===== config.mk =====
export PLATFORM = ihp-sg13g2
export DESIGN_NAME = rv_branch_predictor
export DESIGN_NICKNAME = d
export VERILOG_FILES = /design/src/rtl/rv_branch_predictor_pkg.sv /design/src/rtl/rv_bht_counter.sv /design/src/rtl/rv_branch_predictor.sv
export SDC_FILE = /design/constraint.sdc
export NUM_CORES = 2
export LEC_CHECK = 0
export ABC_AREA = 1
export BUFFER_PORTS_ARGS = -buffer_cell sg13g2_buf_2
export CAP_MARGIN = 5
export CORE_UTILIZATION = 40
export CTS_BUF_LIST = sg13g2_buf_8
export CTS_CLUSTER_SIZE = 8
export DETAILED_ROUTE_END_ITERATION = 12
export PLACE_DENSITY = 0.67
export RECOVER_POWER = 100
export REMOVE_ABC_BUFFERS = 1
export SYNTH_ARGS = -nofsm -noshare
export SYNTH_HDL_FRONTEND = slang
export SYNTH_SLANG_ARGS = --single-unit

===== constraint.sdc =====
create_clock -name clk_i -period 70 [get_ports clk_i]
set_input_delay 7 -clock clk_i [delete_from_list [all_inputs] [get_ports clk_i]]
set_output_delay 7 -clock clk_i [all_outputs]
set_load 0.05 [all_outputs]

===== src/rtl/rv_branch_predictor_pkg.sv =====
// Shared definitions for the fetch-side branch predictor: 2-bit counter
// encodings plus the reset and allocation values used by the table.
package rv_branch_predictor_pkg;

    typedef logic [1:0] bht_ctr_t;

    localparam bht_ctr_t BHT_SNT = 2'b00;  // strongly not taken
    localparam bht_ctr_t BHT_WNT = 2'b01;  // weakly not taken
    localparam bht_ctr_t BHT_WT  = 2'b10;  // weakly taken
    localparam bht_ctr_t BHT_ST  = 2'b11;  // strongly taken

    // Counter value after reset, and value written when a taken branch allocates.
    localparam bht_ctr_t BHT_RST   = BHT_WNT;
    localparam bht_ctr_t BHT_ALLOC = BHT_WT;

    localparam int PC_W = 64;

endpackage


===== src/rtl/rv_bht_counter.sv =====
// Combinational next-state function of a 2-bit saturating branch counter.
module rv_bht_counter
    import rv_branch_predictor_pkg::*;
(
    input  bht_ctr_t ctr_i,
    input  logic     taken_i,
    output bht_ctr_t ctr_o
);

    // Step towards taken or not-taken, holding at the end values.
    always_comb begin
        ctr_o = ctr_i;
        if (taken_i) begin
            if (ctr_i != BHT_ST) ctr_o = ctr_i + 2'd1;
        end else begin
            if (ctr_i != BHT_SNT) ctr_o = ctr_i - 2'd1;
        end
    end

endmodule


===== src/rtl/rv_branch_predictor.sv =====
// Fetch-side branch predictor: direct-mapped 2-bit counter table with a
// tagged target per entry, one-cycle registered lookup, and an update port
// from execute that also drives branch / mispredict performance counters.
//
// Handshake: both ports are valid-only. A lookup is accepted whenever
// req_valid_i is high at a rising edge and an update whenever upd_valid_i is
// high; there is no ready and no backpressure, so either may fire every cycle.
module rv_branch_predictor
    import rv_branch_predictor_pkg::*;
#(
    parameter int ENTRIES = 16,
    parameter int IDX_W   = 4,
    parameter int TAG_W   = 8
) (
    input  logic            clk_i,
    input  logic            rst_i,
    input  logic            req_valid_i,
    input  logic [PC_W-1:0] req_pc_i,
    input  logic            flush_i,
    output logic            pred_valid_o,
    output logic            pred_taken_o,
    output logic [PC_W-1:0] pred_target_o,
    input  logic            upd_valid_i,
    input  logic [PC_W-1:0] upd_pc_i,
    input  logic            upd_taken_i,
    input  logic [PC_W-1:0] upd_target_i,
    input  logic            upd_pred_i,
    output logic [31:0]     perf_branches_o,
    output logic [31:0]     perf_mispred_o
);

    logic            valid_q  [ENTRIES];
    logic [TAG_W-1:0] tag_q   [ENTRIES];
    logic [PC_W-1:0] target_q [ENTRIES];
    bht_ctr_t        ctr_q    [ENTRIES];

    logic            pred_valid_q, pred_valid_d;
    logic            pred_taken_q, pred_taken_d;
    logic [PC_W-1:0] pred_target_q, pred_target_d;
    logic [31:0]     branches_q, mispred_q;

    logic [IDX_W-1:0] req_idx, upd_idx;
    logic [TAG_W-1:0] req_tag, upd_tag;
    logic             req_hit, upd_hit;
    logic             upd_hit_we, upd_alloc;
    bht_ctr_t         upd_ctr_next;

    // PC bits outside index/tag (and the byte offset) do not take part.
    logic unused_pc_bits;
    assign unused_pc_bits = ^{req_pc_i[PC_W-1:IDX_W+TAG_W+2], req_pc_i[1:0],
                              upd_pc_i[PC_W-1:IDX_W+TAG_W+2], upd_pc_i[1:0]};

    assign req_idx = req_pc_i[IDX_W+1:2];
    assign req_tag = req_pc_i[IDX_W+TAG_W+1:IDX_W+2];
    assign upd_idx = upd_pc_i[IDX_W+1:2];
    assign upd_tag = upd_pc_i[IDX_W+TAG_W+1:IDX_W+2];

    assign req_hit = valid_q[req_idx] && (tag_q[req_idx] == req_tag);
    assign upd_hit = valid_q[upd_idx] && (tag_q[upd_idx] == upd_tag);

    assign upd_hit_we = upd_valid_i & upd_hit;
    assign upd_alloc  = upd_valid_i & ~upd_hit & upd_taken_i;

    rv_bht_counter u_bht_counter (
        .ctr_i   (ctr_q[upd_idx]),
        .taken_i (upd_taken_i),
        .ctr_o   (upd_ctr_next)
    );

    // Lookup reads current table state, so a same-cycle update is not bypassed.
    always_comb begin
        pred_valid_d  = req_valid_i & ~flush_i;
        pred_taken_d  = pred_valid_d & req_hit & ctr_q[req_idx][1];
        pred_target_d = pred_taken_d ? target_q[req_idx] : '0;
    end

    // Register the prediction; reset drops any pending result at once.
    always_ff @(posedge clk_i or posedge rst_i) begin
        if (rst_i) begin
            pred_valid_q  <= 1'b0;
            pred_taken_q  <= 1'b0;
            pred_target_q <= '0;
        end else begin
            pred_valid_q  <= pred_valid_d;
            pred_taken_q  <= pred_taken_d;
            pred_target_q <= pred_target_d;
        end
    end

    // Table write: train on a hit, allocate on a taken miss, ignore not-taken misses.
    always_ff @(posedge clk_i or posedge rst_i) begin
        if (rst_i) begin
            for (int i = 0; i < ENTRIES; i++) begin
                valid_q[i]  <= 1'b0;
                tag_q[i]    <= '0;
                target_q[i] <= '0;
                ctr_q[i]    <= BHT_RST;
            end
        end else begin
            for (int i = 0; i < ENTRIES; i++) begin
                if (upd_idx == IDX_W'(i)) begin
                    if (upd_hit_we) begin
                        ctr_q[i] <= upd_ctr_next;
                        if (upd_taken_i) target_q[i] <= upd_target_i;
                    end else if (upd_alloc) begin
                        valid_q[i]  <= 1'b1;
                        tag_q[i]    <= upd_tag;
                        target_q[i] <= upd_target_i;
                        ctr_q[i]    <= BHT_ALLOC;
                    end
                end
            end
        end
    end

    // Performance counters, free-running and wrapping.
    always_ff @(posedge clk_i or posedge rst_i) begin
        if (rst_i) begin
            branches_q <= '0;
            mispred_q  <= '0;
        end else if (upd_valid_i) begin
            branches_q <= branches_q + 32'd1;
            if (upd_pred_i != upd_taken_i) mispred_q <= mispred_q + 32'd1;
        end
    end

    assign pred_valid_o    = pred_valid_q;
    assign pred_taken_o    = pred_taken_q;
    assign pred_target_o   = pred_target_q;
    assign perf_branches_o = branches_q;
    assign perf_mispred_o  = mispred_q;

endmodule


Yosys cells after proc, flatten, opt, wreduce, memory -nomap -nowiden
Cells that the tools add are included.
{ "totals": {"elab_cells": 190, "in_bits": 199, "reg_bits": 1330, "out_inout_bits": 130} }
{ "op_classes": {"n_lt_le_gt_ge": 2, "add_sub_neg": 4, "reduce_logical": 54, "eq_ne": 20, "muxes": 30, "bitwise_logic": 11} }
{ "ops": {"columns": ["cell", "count"], "rows": [
  ["$mux W64", 6],
  ["$bmux W64 S4", 1],
  ["$reduce_and A3 Y1", 32],
  ["$add A32 B1 Y32 const B", 2],
  ["$bmux W8 S4", 2],
  ["$reduce_and A2 Y1", 17],
  ["$eq A4 B4 Y1 const B", 8],
  ["$mux W8", 4],
  ["$mux W2", 9],
  ["$bmux W2 S4", 2],
  ["$eq A4 B3 Y1 const B", 4],
  ["$eq A8 B8 Y1", 2],
  ["$ge A5 B5 Y1 const B", 2],
  ["$not A4 Y5", 2],
  ["$bmux W1 S4", 2],
  ["$eq A4 B2 Y1 const B", 2],
  ["$and A1 B1 Y1", 6],
  ["$eq A4 B1 Y1 const B", 1],
  ["$logic_not A4 Y1", 1],
  ["$mux W1", 4],
  ["$ne A2 B2 Y1 const B", 2],
  ["$reduce_bool A2 Y1", 2],
  ["$not A1 Y1", 3],
  ["$add A2 B1 Y2 const B", 1],
  ["other kinds (3)", 4]
]} }

Longest topological paths before layout
{ "logic_depth": {"depth_word": 11, "mapped_depth": 24, "depth_no_buf": 18} }

Modules after synthesis
From an unflattened synthesis, not the netlist that was laid out.
{ "hier_totals": {"hier_cells": 7403, "hier_area_um2": 117106.1} }
{ "by_module_without_submodules": {"columns": ["mod", "seq_area_each_um2", "area_per_inst_um2", "n_inst", "cells_each"], "rows": [
  ["rv_branch_predictor", 65155.1, 117039.0, 1, 7395],
  ["rv_bht_counter", 0.0, 67.1, 1, 8]
]} }

Worst setup path after synthesis
Ideal clock, no wire load.
{ "synth_timing": {"path_kind": "input to register", "startpoint": "in upd_pc_i[2]", "endpoint": "reg ctr_q[0] (netlist name)", "slack_ns": 61.488, "arrival_ns": 8.394, "path_stages": 22, "setup_ns": 0.118, "path_buffers": 7, "path_cell_list": "buf_8 inv_8 nor2_1 buf_8 buf_8 nand2_1 nand2_1 nor2_1 nor2_1 nor2_1 nand2_2 xnor2_1 nor3_1 nor2b_2 buf_8 nand2_2 nand2_2 buf_8 buf_16 buf_8 nand3_1 nand2_1"} }
{ "synth_via": {"elab_chain_len": 11} }
{ "synth_lines": {"columns": ["element", "line_no", "text"], "rows": [
  ["start, declared", "rv_branch_predictor.sv:24", "input logic [PC_W-1:0] upd_pc_i,"],
  ["$not A4 Y5 (implied by the code)", "rv_branch_predictor.sv:59, rv_branch_predictor.sv:65", null],
  ["$bmux W8 S4", "rv_branch_predictor.sv:59", "assign upd_hit = valid_q[upd_idx] && (tag_q[upd_idx] == upd_tag);"],
  ["$mux W8 (implied by the code) (2 in series)", "rv_branch_predictor.sv:59", null],
  ["$eq A8 B8 Y1", "rv_branch_predictor.sv:59", null],
  ["$logic_and A1 B1 Y1", "rv_branch_predictor.sv:59", null],
  ["$not A1 Y1", "rv_branch_predictor.sv:62", "assign upd_alloc = upd_valid_i & ~upd_hit & upd_taken_i;"],
  ["$and A1 B1 Y1 (2 in series)", "rv_branch_predictor.sv:62", null],
  ["$reduce_bool A2 Y1 (no source line)", null, null],
  ["$reduce_and A2 Y1 (no source line)", null, null],
  ["end signal, assigned by index", "rv_branch_predictor.sv:103", "ctr_q[i] <= upd_ctr_next;"],
  ["end, declared", "rv_branch_predictor.sv:35", "bht_ctr_t ctr_q [ENTRIES];"]
]} }
Parallel ways exist; a longest one is shown, timed or not. The select of a mux whose other input is x is not followed.
A chain may end at the register's enable or synchronous reset.

Final worst setup path
{ "layout_timing": {"startpoint": "in req_pc_i[4]", "endpoint": "reg pred_target_q[42], in the netlist pred_target_o[42]"} }
{ "layout_via": {"elab_chain_len": 9} }
{ "layout_lines": {"columns": ["element", "line_no", "text"], "rows": [
  ["start, declared", "rv_branch_predictor.sv:18", "input logic [PC_W-1:0] req_pc_i,"],
  ["$not A4 Y5 (implied by the code) *", "rv_branch_predictor.sv:58, rv_branch_predictor.sv:73", null],
  ["$bmux W8 S4", "rv_branch_predictor.sv:58", "assign req_hit = valid_q[req_idx] && (tag_q[req_idx] == req_tag);"],
  ["$mux W8 (implied by the code) (2 in series)", "rv_branch_predictor.sv:58", null],
  ["$eq A8 B8 Y1", "rv_branch_predictor.sv:58", null],
  ["$logic_and A1 B1 Y1", "rv_branch_predictor.sv:58", null],
  ["$and A1 B1 Y1", "rv_branch_predictor.sv:73", "pred_taken_d = pred_valid_d & req_hit & ctr_q[req_idx][1];"],
  ["$and A1 B1 Y1 *", "rv_branch_predictor.sv:73", null],
  ["named net pred_taken_d", "rv_branch_predictor.sv:38", "logic pred_taken_q, pred_taken_d;"],
  ["$mux W64 *", "rv_branch_predictor.sv:74", "pred_target_d = pred_taken_d ? target_q[req_idx] : '0;"],
  ["named net pred_target_d[42]", "rv_branch_predictor.sv:39", "logic [PC_W-1:0] pred_target_q, pred_target_d;"],
  ["end signal, assigned", "rv_branch_predictor.sv:86", "pred_target_q <= pred_target_d;"],
  ["end, declared", "rv_branch_predictor.sv:39", null]
]} }
The timed path passes the listed nets; every way through them passes the cells marked *. The select of a mux whose other input is x is not followed.

==> impl_metrics.json <==
{
  "outcome": "complete, but fails checks",
  "violations": "max-fanout violations",
  "boundaryPins": 329,
  "syn_to_final_growth_pct": 7.53,
  "end_kind": "register",
  "cts_tree": "built",
  "wl_metal4_mm": 7.53,
  "tapCellCount": 0,
  "vias_per_cell": 6.53,
  "h-tree-depth": 5,
  "rows": 142,
  "syn_area_per_cell_um2": 15.8,
  "cts_setup_buffers": 0,
  "rrSetupSlack_ns": 66.62,
  "wl_metal3_mm": 121,
  "drive_gt1_share_pct": 4.34,
  "ys_seq_area_share_pct": 55.9,
  "worst_ep_arrival_time_ns": 11.22,
  "wl_metal2_mm": 121,
  "ir_drop_uv": 940,
  "die_y_um": 575,
  "timing.fmax_mhz": 91.8,
  "syn_area_um2": 117000,
  "core_um2": 290000,
  "finalNetCount": 8465,
  "first_global_vias": 54700,
  "dr.pass1.iters": 5,
  "crit_fanout": 8,
  "die_w_um": 575,
  "clock_skew_ns": 0.0201,
  "clk_latency_ns": 0.47,
  "synth_cell_type_count": 31,
  "tightest_slew_ns": 0.645,
  "seqCellArea_um2": 65200,
  "hold_path_class": "register to register",
  "place_congestion": 0.476,
  "track_usage_pct": 9.46,
  "cts_resized": 0,
  "cp_num_cells": 23,
  "p_per_area_nw_per_um2": 15.0,
  "nFillCells": 17600,
  "rsz0062_at_grt": "no",
  "first_iter_violations": 3010,
  "crit_chain": "buf_1 > buf_1 > buf_1 > buf_1 > buf_1 > a21oi_1 > o21ai_1 > nand3_1 > nand3_1 > and2_1 > nand2_1 > o21ai_1 > nor2_1 > nand3_1 > nor2_1 > inv_1 > buf_1 > buf_1 > buf_1 > buf_1 > buf_1 > buf_1 > a21oi_1",
  "multi_input_area_um2": 42500,
  "holdPathEnd": "target_q[822]$_DFFE_PP0P_",
  "diodes": 0,
  "cts.path.max_buffers": 4,
  "wl_per_cell_um": 30.2,
  "postSynthCellCount": 7359,
  "drt_wl_total_mm": 250,
  "r2r_cells": 18,
  "cp.required_ns": 70.33,
  "path_buf_inv": 12,
  "power.leakage_nw": 10800,
  "crit_family": "buffers and inverters",
  "ys.warnings.count": 1,
  "slew_violations": 0,
  "antenna_found_initial": 1,
  "finalCritPeriodShare_pct": 15.6,
  "io_buffers": 224,
  "cap_violations": 0,
  "path_class": "input port to register",
  "hold_path.startpoint": "target_q[822]$_DFFE_PP0P_",
  "finalPower_mw": 1.88,
  "setup_violations": 0,
  "r2r_start": "tag_q[125]$_DFFE_PP0P_",
  "hold_viol": 0,
  "drtAntennaViolNets": 0,
  "drv_fanout": 1,
  "grt_pass1_wl_mm": 383,
  "slew-limit-headroom_pct": 74.3,
  "cts-root-buf": "buf_8",
  "tns_ns": 0,
  "drc": 0,
  "dieArea_um2": 330000,
  "ys_ff_latch": 1330,
  "ctsHoldBuffers": 0,
  "clock-sinks": 1330,
  "vias": 54000,
  "timing.critical_path.mode_cell": "buf_1",
  "period_needed_ns": 10.89,
  "regToRegEndpoint": "pred_target_o[42]$_DFF_PP0_",
  "dpl.hpwl_mm": 187,
  "initial_core_util_pct": 40.3,
  "cp_slowest_cell": "buf_1",
  "hold_slack_ns": 0.286,
  "grt_overflow_total": 0,
  "max_stage_delay_ns": 0.38,
  "startpoint_type": "input port",
  "cts_buffers": 216,
  "min_path_cells": 2,
  "grt_max_degree": 17,
  "path_clk_slew_ns": 0.03
}
Yosys cell counts:
library cell | n | area share [%]
nand4_1 | 11 | 0.10
buf_2 | 197 | 1.5
nor3_1 | 20 | 0.16
xnor2_1 | 32 | 0.40
a22oi_1 | 24 | 0.22
nor2b_1 | 38 | 0.30
nor2_2 | 15 | 0.14
buf_16 | 2 | 0.078
and2_1 | 4 | 0.031
a21oi_1 | 468 | 3.6
nor2_1 | 183 | 1.1
inv_2 | 6 | 0.037
inv_1 | 445 | 2.1
a21o_1 | 1 | 0.011
nand2b_1 | 362 | 2.8
xor2_1 | 19 | 0.24
dfrbpq_1 | 1330 | 56
buf_4 | 41 | 0.51
o21ai_1 | 1583 | 12
nand3b_1 | 2 | 0.022
mux2_1 | 39 | 0.61
nand2_2 | 24 | 0.22
buf_8 | 52 | 1.1
inv_8 | 4 | 0.062
nand2_1 | 1446 | 9.0
nand3_1 | 629 | 4.9
nor3_2 | 6 | 0.084
nand2b_2 | 9 | 0.11
and4_1 | 2 | 0.025
buf_1 | 363 | 2.3
nor2b_2 | 2 | 0.022
registers in the layout, summed over array words and instances, names as in the netlist:
register	count
pred_target_o	64
pred_valid_o	1
tag_q	128
ctr_q	32
perf_branches_o	32
valid_q	16
perf_mispred_o	32
target_q	1024
pred_taken_o	1
cell families (layout without fill, tap and decap cells):
logic type	after synthesis	after routing	synth area share (%)
AOI/OAI and AO/OA	2076	2076	16.2
muxes	39	39	0.607
DFF	1330	1330	55.9
buffers and inverters	1110	2025	7.61
and+or+nand+nor	2753	2753	19.1
xor gates and xnor gates	51	51	0.635
per-stage QoR:
step | std cells | util, % | cell area [µm²] | worst slack (ns)
floorplan | 6704 | - | 110000 | 40.54
global placement | 8048 | 41.6 | 120000 | 58.72
detailed placement | 8048 | 41.6 | 120000 | 58.73
CTS | 8274 | 43.4 | 126000 | 59.26
global route | 8274 | 43.3 | 125000 | 58.81
finish | 8274 | 43.3 | 125000 | 59.11
worst max-delay path by stage:
stage	from	to	slack [ns]
2_1_floorplan	rst_i	ctr_q[0]$_DFFE_PP1P_	40.54
3_3_place_gp	req_pc_i[4]	pred_target_o[42]$_DFF_PP0_	58.72
3_5_place_dp	req_pc_i[4]	pred_target_o[42]$_DFF_PP0_	58.73
4_1_cts	req_pc_i[4]	pred_target_o[42]$_DFF_PP0_	59.26
5_1_grt	req_pc_i[4]	pred_target_o[42]$_DFF_PP0_	58.81
6_report	req_pc_i[4]	pred_target_o[42]$_DFF_PP0_	59.11
worst min-delay path, delay by kind of cell (launching register included):
| kind | cells | cell delay (ns) |
|---|---|---|
| flip-flops | 1 | 0.18 |
| AND/OR/NAND/NOR | 1 | 0.04 |
| AO/OA/AOI/OAI | 1 | 0.04 |
layer usage:
| metal | vias to the layer above | GRT usage [%] | part of all wire (%) |
|---|---|---|---|
| Metal2 | 25600 | 21.3 | 49 |
| Metal5 | - | 0 | 0.036 |
| Metal1 | 27200 | - | - |
| Metal4 | 6 | 0.127 | 3.0 |
| Metal3 | 1191 | 16.7 | 48 |
final cells by class:
class                           count  area share (%)
Sequential cell                  1330            52.0
Multi-Input combinational cell   4919            33.9
Timing Repair Buffer             1344            7.91
Clock buffer                      224            4.21
Inverter                          455            2.02
Clock inverter                      2          0.0101
power breakdown:
group / internal [mW] / switching, mW / total [mW]
clock: 0.236 / 0.194 / 0.440
sequential: 1.20 / 0.0474 / 1.25
combinational: 0.0775 / 0.114 / 0.192
total: 1.51 / 0.356 / 1.88
cell usage in the layout (no fill, tap or decap), drive strengths merged:
master,n
dfrbpq,1330
nand2b,371
mux2,39
a22oi,24
nor3,26
nor2,198
nand2,1470
a21oi,468
o21ai,1583
nand4,11
xor2,19
a21o,1
nand3,629
inv,457
nor2b,40
nand3b,2
xnor2,32
and4,2
and2,4
buf,1568
No activity file was read; power rests on OpenSTA's default activity.
